This design was run with a modified .lib file in place of the original IHP SG13G2 PDK's. Gate delays, capacitances and power were changed (see the excerpt below), so these are not the results of the original IHP SG13G2. The PDK's .lef, .gds and wire RC files are unchanged.

$ cat config.mk
export PLATFORM = ihp-sg13g2
export DESIGN_NAME = uart_rx_cfg
export DESIGN_NICKNAME = d
export VERILOG_FILES = /design/src/rtl/uart_rx_cfg.sv
export SDC_FILE = /design/constraint.sdc
export NUM_CORES = 1
export LEC_CHECK = 0
export BUFFER_PORTS_ARGS = -buffer_cell sg13g2_buf_2
export CORE_MARGIN = 20
export CORE_UTILIZATION = 31
export CTS_CLUSTER_DIAMETER = 80
export DETAILED_ROUTE_END_ITERATION = 8
export HOLD_SLACK_MARGIN = 0.02
export LIB_FILES = /design/modified/sg13g2_stdcell_typ_1p20V_25C.lib
export SLEW_MARGIN = 20
export SYNTH_ARGS = -nofsm -noshare
export SYNTH_HDL_FRONTEND = slang
export SYNTH_SLANG_ARGS = --single-unit
$ cat constraint.sdc
create_clock -name sclk -period 2.2 [get_ports sclk]
set_clock_uncertainty 0.2 [all_clocks]
set_input_delay 0.44 -clock sclk [delete_from_list [all_inputs] [get_ports sclk]]
set_output_delay 0.44 -clock sclk [all_outputs]
set_load 0.01 [all_outputs]
$ cat src/rtl/uart_rx_cfg.sv
// rtl/uart_rx_cfg.sv - parametrised UART receiver with majority-vote sampling and error flags
//   sclk       : system clock
//   srst       : synchronous active-high reset
//   rx         : asynchronous serial input, idle high
//   rx_data    : received word, first bit on the line at the LSB
//   po_flag    : one-cycle strobe qualifying rx_data and the error flags
//   parity_err : parity mismatch for the strobed word
//   frame_err  : a stop bit was sampled low
//   break_det  : data, parity and first stop bit all sampled low
//   busy       : receiver is inside a frame
module uart_rx_cfg #(
  parameter int CLK_DIV   = 5208,
  parameter int DATA_BITS = 8,
  parameter int PARITY    = 0,
  parameter int STOP_BITS = 1
) (
  input  logic                 sclk,
  input  logic                 srst,
  input  logic                 rx,
  output logic [DATA_BITS-1:0] rx_data,
  output logic                 po_flag,
  output logic                 parity_err,
  output logic                 frame_err,
  output logic                 break_det,
  output logic                 busy
);

  localparam int CW = $clog2(CLK_DIV);
  localparam int IW = $clog2(DATA_BITS);
  localparam logic [CW-1:0] SAMP_PT   = CW'(CLK_DIV / 2);
  localparam logic [CW-1:0] LAST_CNT  = CW'(CLK_DIV - 1);
  localparam logic [IW-1:0] LAST_BIT  = IW'(DATA_BITS - 1);
  localparam logic          LAST_STOP = 1'(STOP_BITS - 1);
  localparam logic          ODD       = (PARITY == 1);

  typedef enum logic [2:0] {S_IDLE, S_START, S_DATA, S_PAR, S_STOP} state_e;

  state_e               state_q, state_d;
  logic                 s1_q, s1_d, s2_q, s2_d, s3_q, s3_d;
  logic [2:0]           v_q, v_d;
  logic [1:0]           sv_q, sv_d;
  logic                 arm_q, arm_d;
  logic [CW-1:0]        bcnt_q, bcnt_d;
  logic [IW-1:0]        bidx_q, bidx_d;
  logic                 sidx_q, sidx_d;
  logic [DATA_BITS-1:0] shreg_q, shreg_d;
  logic                 perr_q, perr_d, pz_q, pz_d, st0_q, st0_d, ferr_q, ferr_d;
  logic [DATA_BITS-1:0] rx_data_q, rx_data_d;
  logic                 po_flag_q, po_flag_d, parity_err_q, parity_err_d;
  logic                 frame_err_q, frame_err_d, break_det_q, break_det_d;

  logic neg, sample, samp_pt, wrap, first_low, brk;

  // arm_q only rises once s2 has carried a genuine high from the line after
  // reset; the reset value of the synchroniser must not fake a falling edge
  // when the line is held low through reset release.
  assign neg       = ~s2_q & s3_q & arm_q;
  assign sample    = (v_q[0] & v_q[1]) | (v_q[0] & v_q[2]) | (v_q[1] & v_q[2]);
  assign samp_pt   = (bcnt_q == SAMP_PT);
  assign wrap      = (bcnt_q == LAST_CNT);
  assign first_low = (sidx_q == 1'b0) ? ~sample : st0_q;
  assign brk       = (shreg_q == '0) & pz_q & first_low;

  always_ff @(posedge sclk) begin
    if (srst) begin
      state_q      <= S_IDLE;
      s1_q         <= 1'b1;
      s2_q         <= 1'b1;
      s3_q         <= 1'b1;
      v_q          <= 3'b111;
      sv_q         <= 2'b00;
      arm_q        <= 1'b0;
      bcnt_q       <= '0;
      bidx_q       <= '0;
      sidx_q       <= 1'b0;
      shreg_q      <= '0;
      perr_q       <= 1'b0;
      pz_q         <= 1'b1;
      st0_q        <= 1'b0;
      ferr_q       <= 1'b0;
      rx_data_q    <= '0;
      po_flag_q    <= 1'b0;
      parity_err_q <= 1'b0;
      frame_err_q  <= 1'b0;
      break_det_q  <= 1'b0;
    end else begin
      state_q      <= state_d;
      s1_q         <= s1_d;
      s2_q         <= s2_d;
      s3_q         <= s3_d;
      v_q          <= v_d;
      sv_q         <= sv_d;
      arm_q        <= arm_d;
      bcnt_q       <= bcnt_d;
      bidx_q       <= bidx_d;
      sidx_q       <= sidx_d;
      shreg_q      <= shreg_d;
      perr_q       <= perr_d;
      pz_q         <= pz_d;
      st0_q        <= st0_d;
      ferr_q       <= ferr_d;
      rx_data_q    <= rx_data_d;
      po_flag_q    <= po_flag_d;
      parity_err_q <= parity_err_d;
      frame_err_q  <= frame_err_d;
      break_det_q  <= break_det_d;
    end
  end

  always_comb begin
    state_d = state_q;
    case (state_q)
      S_IDLE:  if (neg) state_d = S_START;
      S_START: begin
        if (samp_pt && sample) state_d = S_IDLE;
        else if (wrap)         state_d = S_DATA;
      end
      S_DATA:  if (wrap && bidx_q == LAST_BIT) state_d = (PARITY != 0) ? S_PAR : S_STOP;
      S_PAR:   if (wrap) state_d = S_STOP;
      // leave on the last stop sample so a back-to-back start edge is not missed
      S_STOP:  if (samp_pt && sidx_q == LAST_STOP) state_d = S_IDLE;
      default: state_d = S_IDLE;
    endcase
  end

  always_comb begin
    s1_d         = rx;
    s2_d         = s1_q;
    s3_d         = s2_q;
    v_d          = {v_q[1:0], s2_q};
    sv_d         = {sv_q[0], 1'b1};
    arm_d        = arm_q | (sv_q[1] & s2_q);
    bcnt_d       = wrap ? '0 : bcnt_q + 1'b1;
    bidx_d       = bidx_q;
    sidx_d       = sidx_q;
    shreg_d      = shreg_q;
    perr_d       = perr_q;
    pz_d         = pz_q;
    st0_d        = st0_q;
    ferr_d       = ferr_q;
    rx_data_d    = rx_data_q;
    po_flag_d    = 1'b0;
    parity_err_d = parity_err_q;
    frame_err_d  = frame_err_q;
    break_det_d  = break_det_q;

    if (state_q == S_IDLE || state_d == S_IDLE) bcnt_d = '0;

    case (state_q)
      S_IDLE: begin
        bidx_d = '0;
        sidx_d = 1'b0;
        perr_d = 1'b0;
        pz_d   = 1'b1;
        st0_d  = 1'b0;
        ferr_d = 1'b0;
      end
      S_DATA: begin
        if (samp_pt) shreg_d = {sample, shreg_q[DATA_BITS-1:1]};
        if (wrap)    bidx_d  = bidx_q + 1'b1;
      end
      S_PAR: begin
        if (samp_pt) begin
          perr_d = (^shreg_q) ^ sample ^ ODD;
          pz_d   = ~sample;
        end
      end
      S_STOP: begin
        if (samp_pt) begin
          ferr_d = ferr_q | ~sample;
          st0_d  = first_low;
          if (sidx_q == LAST_STOP) begin
            po_flag_d    = 1'b1;
            rx_data_d    = shreg_q;
            parity_err_d = perr_q;
            frame_err_d  = ferr_q | ~sample | brk;
            break_det_d  = brk;
          end
        end
        if (wrap) sidx_d = sidx_q + 1'b1;
      end
      default: ;
    endcase
  end

  assign rx_data    = rx_data_q;
  assign po_flag    = po_flag_q;
  assign parity_err = parity_err_q;
  assign frame_err  = frame_err_q;
  assign break_det  = break_det_q;
  assign busy       = (state_q != S_IDLE);

endmodule

$ cat ihp-sg13g2_excerpts/config.mk
# Excerpt of ihp-sg13g2/config.mk
# The design's config.mk overrides what is set with ?=.
export DONT_USE_CELLS += \
sg13g2_lgcp_1 \
sg13g2_sighold \
sg13g2_slgcp_1 \
sg13g2_dfrbp_2
export CORE_MARGIN ?= 17.5
export PLACE_DENSITY ?= 0.65
export MIN_ROUTING_LAYER    ?= Metal2
export MAX_ROUTING_LAYER    ?= Metal5
$ cat ihp-sg13g2_excerpts/tech.lef
# Excerpt of ihp-sg13g2/lef/sg13g2_tech.lef
LAYER Metal1
  TYPE ROUTING ;
  DIRECTION HORIZONTAL ;
  PITCH 0.42 ;
  WIDTH 0.16 ;
END Metal1
LAYER Metal2
  TYPE ROUTING ;
  DIRECTION VERTICAL ;
  PITCH 0.48 ;
  WIDTH 0.20 ;
END Metal2
LAYER Metal3
  TYPE ROUTING ;
  DIRECTION HORIZONTAL ;
  PITCH 0.42 ;
  WIDTH 0.20 ;
END Metal3
LAYER Metal4
  TYPE ROUTING ;
  DIRECTION VERTICAL ;
  PITCH 0.48 ;
  WIDTH 0.20 ;
END Metal4
LAYER Metal5
  TYPE ROUTING ;
  DIRECTION HORIZONTAL ;
  PITCH 0.42 ;
  WIDTH 0.20 ;
END Metal5
# Excerpt of ihp-sg13g2/lef/sg13g2_stdcell.lef
SITE CoreSite
  CLASS CORE ;
  SIZE 0.48 BY 3.78 ;
END CoreSite
$ cat ihp-sg13g2_excerpts/setRC.tcl
# Excerpt of ihp-sg13g2/setRC.tcl
# kohm/um and pF/um, for estimates until the routed wires are extracted.
set_layer_rc -layer Metal2 -resistance 2.53519E-03 -capacitance 1.69121E-04
set_layer_rc -layer Metal3 -resistance 1.54329E-03 -capacitance 1.82832E-04
set_layer_rc -layer Metal4 -resistance 6.31424E-04 -capacitance 1.66454E-04
set_layer_rc -layer Metal5 -resistance 6.84051E-04 -capacitance 8.57431E-05
set_wire_rc -signal -resistance 2.07259E-03 -capacitance 1.73072E-04
set_wire_rc -clock -resistance 2.48603E-03 -capacitance 1.44812E-04
$ cat ihp-sg13g2_excerpts/modified/cells.lib
/* modified .lib (not the original values) */
/* An excerpt, not the whole library; the values are the modified ones that the flow read. Cells:
   for some kinds of gate, the type with the most instances after synthesis. It also covers part of
   the worst setup path after layout. Delay tables are given for some arcs of that path, cut to the
   rows and columns near its slews and loads. Further tables are examples, with their first few
   index points only. Other cells, attributes and tables are omitted. */
/* /design/modified/sg13g2_stdcell_typ_1p20V_25C.lib (modified) */
library (sg13g2_stdcell_typ_1p20V_25C) {
  delay_model : table_lookup;
  capacitive_load_unit (1,pf);
  leakage_power_unit : "1pW";
  time_unit : "1ns";
  voltage_unit : "1V";
  input_threshold_pct_fall : 50;
  input_threshold_pct_rise : 50;
  nom_voltage : 1.2;
  output_threshold_pct_fall : 50;
  output_threshold_pct_rise : 50;
  slew_lower_threshold_pct_fall : 20;
  slew_lower_threshold_pct_rise : 20;
  slew_upper_threshold_pct_fall : 80;
  slew_upper_threshold_pct_rise : 80;
  power_lut_template (POWER_7x7ds1) {
    variable_1 : input_transition_time;
    variable_2 : total_output_net_capacitance;
  }
  lu_table_template (TIMING_DELAY_7x7ds1) {
    variable_1 : input_net_transition;
    variable_2 : total_output_net_capacitance;
  }
  power_lut_template (passive_POWER_7x1ds1) {
    variable_1 : input_transition_time;
  }
  cell (sg13g2_a21oi_1) {
    area : 9.072;
    cell_leakage_power : 59.528;
    pin (Y) {
      direction : "output";
      function : "!((A1*A2)+B1)";
      timing () {
        related_pin : "A1";
        timing_sense : negative_unate;
        timing_type : combinational;
        cell_fall (TIMING_DELAY_7x7ds1) {
          index_1 ("0.0186, 0.0966");
          index_2 ("0.001, 0.0234");
          values ( \
            "0.0288257, 0.0980222", \
            "0.0501018, 0.12869" \
          );
        }
      }
      internal_power () {
        related_pin : "B1";
        rise_power (POWER_7x7ds1) {
          index_1 ("0.0186, 0.0966");
          index_2 ("0.001, 0.0234, 0.039");
          values ( \
            "0.00141106, 0.0016926, 0.00166662", \
            "0.00137366, 0.00153601, 0.00156623" \
          );
        }
      }
    }
    pin (A1) {
      direction : "input";
      capacitance : 0.00286322;
    }
    pin (A2) {
      direction : "input";
      capacitance : 0.00289702;
    }
    pin (B1) {
      direction : "input";
      capacitance : 0.00273438;
    }
  }
  cell (sg13g2_and2_1) {
    area : 9.072;
    cell_leakage_power : 92.1987;
    pin (X) {
      direction : "output";
      function : "(A*B)";
      timing () {
        related_pin : "A";
        timing_sense : positive_unate;
        timing_type : combinational;
        cell_rise (TIMING_DELAY_7x7ds1) {
          index_1 ("0.0186, 0.0966");
          index_2 ("0.001, 0.0234, 0.039");
          values ( \
            "0.0477342, 0.097259, 0.128725", \
            "0.0709108, 0.121136, 0.152548" \
          );
        }
      }
    }
    pin (A) {
      direction : "input";
      capacitance : 0.00274596;
    }
    pin (B) {
      direction : "input";
      capacitance : 0.00273901;
    }
  }
  cell (sg13g2_buf_1) {
    area : 7.2576;
    pin (X) {
      direction : "output";
      function : "A";
      timing () {
        related_pin : "A";
        timing_sense : positive_unate;
        timing_type : combinational;
        cell_rise (TIMING_DELAY_7x7ds1) {
          index_1 ("0.174, 0.3294");
          index_2 ("0.001, 0.0234, 0.039");
          values ( \
            "0.0664243, 0.109299, 0.13718", \
            "0.0850611, 0.129731, 0.157559" \
          );
        }
      }
    }
    pin (A) {
      direction : "input";
      capacitance : 0.00239919;
    }
  }
  cell (sg13g2_buf_4) {
    area : 14.5152;
    cell_leakage_power : 145.062;
    pin (X) {
      direction : "output";
      function : "A";
    }
    pin (A) {
      direction : "input";
      capacitance : 0.00392428;
    }
  }
  cell (sg13g2_dfrbpq_1) {
    area : 48.9888;
    cell_leakage_power : 204.206;
    pin (Q) {
      direction : "output";
      function : "IQ";
      timing () {
        related_pin : "CLK";
        timing_sense : non_unate;
        timing_type : rising_edge;
        cell_fall (TIMING_DELAY_7x7ds1) {
          index_1 ("0.0186, 0.0966");
          index_2 ("0.0234, 0.039");
          values ( \
            "0.146383, 0.170612", \
            "0.172797, 0.197122" \
          );
        }
      }
    }
    pin (CLK) {
      direction : "input";
      capacitance : 0.00368367;
      internal_power () {
        rise_power (passive_POWER_7x1ds1) {
          index_1 ("0.0186, 0.0966, 0.174");
          values ( \
            "0.00662808, 0.0063963, 0.00641214" \
          );
        }
      }
    }
    pin (D) {
      direction : "input";
      capacitance : 0.00188809;
    }
    pin (RESET_B) {
      direction : "input";
      capacitance : 0.00676526;
    }
    ff (IQ,IQN) {
      clear : "RESET_B'";
      clocked_on : "CLK";
      next_state : "D";
    }
  }
  cell (sg13g2_inv_1) {
    area : 5.4432;
    cell_leakage_power : 32.1316;
    pin (Y) {
      direction : "output";
      function : "!(A)";
      timing () {
        related_pin : "A";
        timing_sense : negative_unate;
        timing_type : combinational;
        cell_rise (TIMING_DELAY_7x7ds1) {
          index_1 ("0.0186, 0.0966, 0.174");
          index_2 ("0.001, 0.0234");
          values ( \
            "0.0125445, 0.0517871", \
            "0.0242984, 0.0777012", \
            "0.0301702, 0.0982283" \
          );
        }
      }
    }
    pin (A) {
      direction : "input";
      capacitance : 0.00341227;
    }
  }
  cell (sg13g2_mux2_1) {
    area : 18.144;
    cell_leakage_power : 123.169;
    pin (X) {
      direction : "output";
      function : "(!S*A0)+(S*A1)";
      timing () {
        related_pin : "A0";
        timing_sense : positive_unate;
        timing_type : combinational;
        cell_rise (TIMING_DELAY_7x7ds1) {
          index_1 ("0.0186, 0.0966");
          index_2 ("0.001, 0.0234");
          values ( \
            "0.0505456, 0.0957274", \
            "0.0732667, 0.118661" \
          );
        }
      }
    }
    pin (A0) {
      direction : "input";
      capacitance : 0.00367033;
    }
    pin (A1) {
      direction : "input";
      capacitance : 0.00380769;
    }
    pin (S) {
      direction : "input";
      capacitance : 0.00666641;
    }
  }
  cell (sg13g2_nand2_1) {
    area : 7.2576;
    cell_leakage_power : 31.6858;
    pin (Y) {
      direction : "output";
      function : "!(A*B)";
      internal_power () {
        related_pin : "B";
        rise_power (POWER_7x7ds1) {
          index_1 ("0.0186, 0.0966");
          index_2 ("0.001, 0.0234");
          values ( \
            "0.00214833, 0.00231082", \
            "0.00198032, 0.00216089" \
          );
        }
      }
    }
    pin (A) {
      direction : "input";
      capacitance : 0.00343426;
    }
    pin (B) {
      direction : "input";
      capacitance : 0.00354396;
    }
  }
  cell (sg13g2_nand3_1) {
    area : 9.072;
    pin (Y) {
      direction : "output";
      function : "!(A*B*C)";
      timing () {
        related_pin : "B";
        timing_sense : negative_unate;
        timing_type : combinational;
        cell_fall (TIMING_DELAY_7x7ds1) {
          index_1 ("0.0186, 0.0966, 0.174");
          index_2 ("0.001, 0.0234");
          values ( \
            "0.0298563, 0.10564", \
            "0.0444085, 0.124916", \
            "0.0540047, 0.142582" \
          );
        }
      }
    }
    pin (A) {
      direction : "input";
      capacitance : 0.00342693;
    }
    pin (B) {
      direction : "input";
      capacitance : 0.00358129;
    }
    pin (C) {
      direction : "input";
      capacitance : 0.00354521;
    }
  }
  cell (sg13g2_nor2_1) {
    area : 7.2576;
    cell_leakage_power : 55.5587;
    pin (Y) {
      direction : "output";
      function : "!(A+B)";
      timing () {
        related_pin : "A";
        timing_sense : negative_unate;
        timing_type : combinational;
        cell_rise (TIMING_DELAY_7x7ds1) {
          index_1 ("0.0186, 0.0966");
          index_2 ("0.001, 0.0234");
          values ( \
            "0.0310414, 0.127959", \
            "0.0485518, 0.15099" \
          );
        }
      }
    }
    pin (A) {
      direction : "input";
      capacitance : 0.00398329;
    }
    pin (B) {
      direction : "input";
      capacitance : 0.00382397;
    }
  }
  cell (sg13g2_o21ai_1) {
    area : 9.072;
    cell_leakage_power : 96.2464;
    pin (Y) {
      direction : "output";
      function : "!((A1+A2)*B1)";
      timing () {
        related_pin : "A1";
        timing_sense : negative_unate;
        timing_type : combinational;
        cell_rise (TIMING_DELAY_7x7ds1) {
          index_1 ("0.0186, 0.0966");
          index_2 ("0.001, 0.0234");
          values ( \
            "0.0347576, 0.116286", \
            "0.0495811, 0.133137" \
          );
        }
      }
    }
    pin (A1) {
      direction : "input";
      capacitance : 0.00367499;
    }
    pin (A2) {
      direction : "input";
      capacitance : 0.00364125;
    }
    pin (B1) {
      direction : "input";
      capacitance : 0.0034985;
    }
  }
  cell (sg13g2_or2_1) {
    area : 9.072;
    cell_leakage_power : 83.8734;
    pin (X) {
      direction : "output";
      function : "(A+B)";
    }
    pin (A) {
      direction : "input";
      capacitance : 0.00246875;
    }
    pin (B) {
      direction : "input";
      capacitance : 0.00229712;
    }
  }
  cell (sg13g2_or4_1) {
    area : 14.5152;
    pin (X) {
      direction : "output";
      function : "(A+B+C+D)";
      timing () {
        related_pin : "B";
        timing_sense : positive_unate;
        timing_type : combinational;
        cell_fall (TIMING_DELAY_7x7ds1) {
          index_1 ("0.0186, 0.0966, 0.174");
          index_2 ("0.001, 0.0234");
          values ( \
            "0.168632, 0.24948", \
            "0.193301, 0.274295", \
            "0.211721, 0.293282" \
          );
        }
      }
    }
    pin (A) {
      direction : "input";
      capacitance : 0.00258785;
    }
    pin (B) {
      direction : "input";
      capacitance : 0.00249715;
    }
    pin (C) {
      direction : "input";
      capacitance : 0.00246439;
    }
    pin (D) {
      direction : "input";
      capacitance : 0.00238229;
    }
  }
  cell (sg13g2_tiehi) {
    area : 7.2576;
    cell_leakage_power : 44.1302;
    pin (L_HI) {
      direction : "output";
      function : "1";
    }
  }
  cell (sg13g2_xnor2_1) {
    area : 14.5152;
    cell_leakage_power : 122.703;
    pin (Y) {
      direction : "output";
      function : "!(A^B)";
      timing () {
        related_pin : "A";
        timing_sense : non_unate;
        timing_type : combinational;
        cell_rise (TIMING_DELAY_7x7ds1) {
          index_1 ("0.0186, 0.0966, 0.174");
          index_2 ("0.001, 0.0234, 0.039");
          values ( \
            "0.0538521, 0.184551, 0.273584", \
            "0.0811184, 0.216397, 0.30579", \
            "0.0980567, 0.243903, 0.334069" \
          );
        }
      }
    }
    pin (A) {
      direction : "input";
      capacitance : 0.00719589;
    }
    pin (B) {
      direction : "input";
      capacitance : 0.00651304;
    }
  }
}
Results with the modified .lib:
# --- Yosys cells after proc, flatten, opt, wreduce, memory -nomap -nowiden ---
# Cells that the tools add are included.
totals:
  reg_bits: 53
  out_inout_bits: 13
  input_bits: 3
classes:
  mux: 22
  n_bitwise: 19
  add_sub_neg: 3
  eq_ne: 11
  n_reduce_logical: 20
ops:
  columns: ["operator", "count"]
  rows:
  - ["2-to-1 mux 3 bit", 7]
  - ["case mux 3 bit (5 select lines)", 1]
  - ["adder 13 x 1 -> 13 bit (second input constant)", 1]
  - ["== test 13 x 12 -> 1 bit (second input constant)", 1]
  - ["== test 13 bit (second input constant)", 1]
  - ["case mux 1 bit (2 select lines)", 5]
  - ["AND reduction 2 bit", 5]
  - ["bitwise AND 1 bit", 8]
  - ["logical NOT 8 bit", 1]
  - ["2-to-1 mux 1 bit", 8]
  - ["inequality test 2 bit (second input constant)", 4]
  - ["parity 8 bit", 1]
  - ["== test 3 x 2 -> 1 bit (second input constant)", 2]
  - ["== test 3 bit (second input constant)", 2]
  - ["logical NOT 3 bit", 2]
  - ["case mux 3 bit (2 select lines)", 1]
  - ["nonzero test 2 bit", 3]
  - ["OR reduction 3 bit", 2]
  - ["inverter 1 bit", 5]
  - ["bitwise OR 1 bit", 5]
  - ["adder 3 x 1 -> 3 bit (second input constant)", 1]
  - ["== test 3 x 1 -> 1 bit (second input constant)", 1]
  - ["logical AND 1 bit", 3]
  - ["AND reduction 3 bit", 1]
  - ["4 further kinds", 4]

# --- Logic depth before layout (Yosys ltp) ---
depth:
  depth_word: 9
  ltp_mapped: 8
  depth_no_buf: 6

# --- Worst setup path before layout ---
# No wires, ideal clock.
synth_timing:
  path_type: "register -> register"
  startpoint: "reg bcnt_q[7]"
  endpoint: "reg shreg_q[5]"
  t_arrival_ns: 0.870
  setup_time_ns: 0.085
  t_required_ns: 1.915
  path_stages_with_launch: 8
  slack_ns: 1.045
  cell_sequence: "dfrbpq_1 -> or4_1 -> nor4_2 -> and4_1 -> buf_8 -> buf_16 -> nand2b_1 -> a21oi_2"
synth_between:
  elab_chain_cells: 2
synth_lines:
  columns: ["element", "line_no", "text"]
  rows:
  - ["from (decl)", "43", "logic [CW-1:0] bcnt_q, bcnt_d;"]
  - ["from (signal assigned)", "94", "bcnt_q <= bcnt_d;"]
  - ["== test 13 x 12 -> 1 bit", "59", "assign samp_pt = (bcnt_q == SAMP_PT);"]
  - ["AND reduction 2 bit (no line)", null, null]
  - ["to (signal assigned)", "97", "shreg_q <= shreg_d;"]
  - ["to (decl)", "46", "logic [DATA_BITS-1:0] shreg_q, shreg_d;"]
# No other way between the ends.
# A chain may end at the register's enable or synchronous reset.

# --- Worst setup path in the final report ---
layout_timing:
  startpoint: "reg bcnt_q[7]"
  endpoint: "reg bcnt_q[3]"
layout_between:
  elab_chain_cells: 7
layout_lines:
  columns: ["element", "line_no", "text"]
  rows:
  - ["== test 13 bit or == test 13 x 12 -> 1 bit (tied branches)", "60, 59", null]
  - ["2-to-1 mux 3 bit, or another cell as far along", "116", "else if (wrap) state_d = S_DATA;"]
  - ["2-to-1 mux 3 bit (on tied branches)", "115, 118, 121", null]
  - ["case mux 3 bit (5 select lines)", "112", "case (state_q)"]
  - ["logical NOT 3 bit", "147", "if (state_q == S_IDLE || state_d == S_IDLE) bcnt_d = '0;"]
  - ["logical OR 1 bit", "147", null]
  - ["OR reduction 3 bit (no line) *", null, null]
# Mark *: on every way between the ends. The rest lies on a longest branch, timed or not.

# --- Use of the excerpt's cells after synthesis ---
synth_cell_usage:
  columns: ["cell", "count", "area_um2"]
  rows:
  - ["dfrbpq_1", 52, 2547.4]
  - ["nand2_1", 41, 297.6]
  - ["a21oi_1", 33, 299.4]
  - ["nand3_1", 17, 154.2]
  - ["nor2_1", 15, 108.9]
  - ["xnor2_1", 12, 174.2]
  - ["or2_1", 10, 90.7]
  - ["inv_1", 8, 43.5]
  - ["o21ai_1", 7, 63.5]
  - ["and2_1", 5, 45.4]
  - ["buf_4", 4, 58.1]
  - ["buf_1", 4, 29.0]
  - ["mux2_1", 3, 54.4]
  - ["or4_1", 2, 29.0]
  - ["tiehi", 1, 7.3]
  - ["other types (20)", 82, 1019.7]
  - ["all cells", 296, 5022.2]

# --- Worst setup path after layout, arc by arc ---
# With extracted wires. A load is pins plus wire; the timer also models wire resistance, so a delay can differ from the table's value at that load.
layout_launch:
  path_type: "register -> register"
  launch_clk_at_ns: 0.1474
layout_path_arcs:
  columns: ["cell", "arc", "edges", "wire_delay_in_ns", "input_transition_ns", "fanout", "output_load_pF", "cell_delay_ns"]
  rows:
  - ["dfrbpq_1", "CLK->Q", "rise->fall", 0.0000, 0.0360, 6, 0.0352, 0.1704]
  - ["or4_1", "B->X", "fall->fall", 0.0004, 0.0793, 2, 0.0147, 0.2374]
  - ["nor2_1", "A->Y", "fall->rise", 0.0002, 0.0743, 3, 0.0137, 0.1007]
  - ["nand3_1", "B->Y", "rise->fall", 0.0001, 0.0990, 3, 0.0135, 0.0897]
  - ["a221oi_1", "A2->Y", "fall->rise", 0.0001, 0.0893, 6, 0.0301, 0.2959]
  - ["buf_1", "A->X", "rise->rise", 0.0002, 0.3110, 8, 0.0348, 0.1472]
  - ["a21oi_1", "A1->Y", "rise->fall", 0.0006, 0.0950, 1, 0.0043, 0.0611]
layout_path_end:
  t_arrival_ns: 1.2517
  t_required_ns: 2.0628
  slack_ns: 0.8112

Results with the modified .lib:
==> metrics <==
status finished clean; most common cell in the netlist dfrbpq_1; Power per Cell Area between 200 and 250 nW/um^2; I/O pin count 16; worst vdd rail ir drop approximately 2400 uV; RR Startpoint bcnt_q[7]$_SDFF_PP0_; Peak Freq about 700 MHz; Tot Pwr ~1.3 mW; Buffers on Ports 15; worst-case clock buffer depth 2; Final HPWL DP slightly below 6000 um; Leak roughly 440 nW; Pre-antenna DRT Iters 4; Post-CTS Resized 0; CTS H-Tree Depth 3; Clock transition at path regs 0.04 ns; Net Sw Frac between 20% and 30%; cells along the critical path or4_1 -> nor2_1 -> nand3_1 -> a221oi_1 -> buf_1 -> a21oi_1; slowest stage cell, crit path a221oi_1; Initial Utilization 32.8%; per-cell routed wire length 20.4 um; Inserted Clock Buffers 9; capture point of the worst path bcnt_q[3]$_SDFF_PP0_; Setup TNS 0 ns; global-route wire length before repair 13300 um; Slew headroom between 80% and 90%; number of max-cap violations 0; filler instances roughly 1000; P&R area growth vs syn 17.4%; Crit path arrival time about 1.3 ns; Final Util approximately two fifths; Hold Crit Class flop to flop; global-route usage over all layers under 10%; TAP cells 0; top-area cell type share of the netlist area 50.7%; Post-DRT Antenna Nets 0; WP buf/inv 1; Switch Pwr 0.290 mW; ant diodes 0; initial antenna violation count 0; Die ar. roughly 28000 um^2; Final Hold Viols 0; Worst setup EP type flop; synthesized flop and latch total 52; Mapped Area 5020 um^2; Flop pwr share 59.4%; top_reg_cell synth dfrbpq_1; Max FO, Critical Path 8; drt via density 5.52; Worst R2R Setup Slack around 0.8 ns; grt ovf 0; Gate power share under 10%; drt drc 0; Slew Limit Fails 0; core area 15300 um^2; Clock power frac between 30% and 40%; Worst Path Class, Setup flop to flop; die height between 150 and 200 um; sequential-to-total area share from yosys stat 50.7%; synthesized area per cell 17.0 um^2; Root Driver buf_4; final setup violation count 0; Iter 0 DRT Violations between 60 and 70; Worst Slack Setup Final 0.811 ns; Post-Syn Instances 296; # nets final 394; max-fanout violation count 0; Final Wtd Congestion around 0.46; Syn. warnings 1; CP max stage delay 0.30 ns; Final period util 63.1%; Crit. path cell count 6; Routed WL roughly 8000 um; critical path launch point type flop; clock period minus worst slack between 1 and 1.5 ns; clock sinks 52; post-synth top area cell dfrbpq_1; worst skew pair latency 0.15 ns; most instantiated cells after synthesis dfrbpq_1, nand2_1, a21oi_1; top post-synthesis cells by area dfrbpq_1, a21oi_1, nand2_1; die width 167 um; largest net degree at the start of global routing 9; CP top delay family simple AND/OR/NAND/NOR gates; Worst R2R Path Depth 6; Critical Path Source bcnt_q[7]$_SDFF_PP0_; Slew @ Worst Pin 0.311 ns; vias in the first global route 2227; RSZ-0062 raised after global routing false; Rows 32; share of cells above drive strength 1 between 10% and 20%; reg-to-reg endpoint bcnt_q[3]$_SDFF_PP0_; Setup WS pre-CTS ~0.8 ns; post-synth cell types 35; CTS tree done; vias roughly 2200; Internal Pwr Total about 1.0 mW; worst path required time 2.06 ns
stage by stage:
step / hold WS (ns) / area (um^2) / cells
floorplan: -0.0253 / 5390 / 347
global placement: -0.0223 / 5430 / 363
detailed placement: -0.0244 / 5430 / 363
CTS: 0.0213 / 5900 / 393
global route: 0.0307 / 5900 / 393
finish: 0.0182 / 5900 / 393
state kept, by name (all words and copies together) (netlist names), 2 cells and up:
name / cells
bcnt_q: 13
rx_data: 8
shreg_q: 8
bidx_q: 3
state_q: 3
v_q: 3
sv_q: 2
layout by cell type, fill, tap and decap left out:
cell type / count
nor2_1: 15
a221oi_1: 5
buf_1: 15
or2_1: 10
nand2_1: 41
a21oi_1: 33
nand3_1: 17
dlygate4sd3_1: 17
mux2_1: 3
dfrbpq_1: 52
inv_1: 8
nand4_1: 8
a21oi_2: 8
a22oi_1: 1
xor2_1: 5
and4_2: 1
nor4_1: 5
xnor2_1: 12
and3_1: 3
nor3_1: 6
o21ai_1: 7
nor2b_1: 1
nand2b_1: 15
nor4_2: 2
or3_1: 2
nand2_2: 9
nand3b_1: 2
and4_1: 2
and2_1: 5
tiehi: 52
or4_1: 2
nor2_2: 1
buf_2: 15
buf_4: 13
power groups by stage:
| stage | clock, mW | sequential, mW | combinational, mW |
|---|---|---|---|
| finish | 0.464 | 0.767 | 0.0603 |
| detailed placement | 0 | 0.775 | 0.0547 |
| floorplan | 0 | 0.773 | 0.0449 |
| CTS | 0.477 | 0.767 | 0.0594 |
| global placement | 0 | 0.775 | 0.0536 |
| global route | 0.512 | 0.766 | 0.0672 |
worst min path at each step:
stage                          from            endpoint  slack [ns]  cells past startpoint
floorplan           sv_q[0]$_DFF_P_  sv_q[1]$_SDFF_PP0_       -0.03                      1
global placement    sv_q[0]$_DFF_P_  sv_q[1]$_SDFF_PP0_       -0.02                      1
detailed placement  sv_q[0]$_DFF_P_  sv_q[1]$_SDFF_PP0_       -0.02                      1
CTS                 s1_q$_SDFF_PP1_     s2_q$_SDFF_PP1_        0.02                      1
global route        s1_q$_SDFF_PP1_     s2_q$_SDFF_PP1_        0.03                      1
finish              s1_q$_SDFF_PP1_     s2_q$_SDFF_PP1_        0.02                      1
layer usage:
layer / track usage [%] / wire, um
Metal5: 0 / 0
Metal4: 0 / 157
Metal3: 6.02 / 3380
Metal2: 10.7 / 4490
logic make-up after synthesis:
| family | after synthesis | synth area share [%] |
|---|---|---|
| other cells | 1 | 0.145 |
| mux | 3 | 1.08 |
| xor+xnor | 17 | 4.91 |
| compound gates | 54 | 11.2 |
| simple gates | 147 | 27.0 |
| flops | 52 | 50.7 |
| buf+inv | 22 | 4.99 |
cell type report:
type	instances	area (um^2)	area share (%)
Clock buffer	13	189	3.20
Inverter	8	43.5	0.738
Multi-Input combinational cell	221	2220	37.6
Sequential cell	52	2550	43.2
Tie cell	52	377	6.40
Timing Repair Buffer	47	523	8.86
repair_timing:
item                       CTS  global route
hold endpoints to repair    16             0
setup buffers                0             0
setup endpoints to repair    0             0
hold buffers                17             0
No activity file was read; power rests on OpenSTA's default activity.
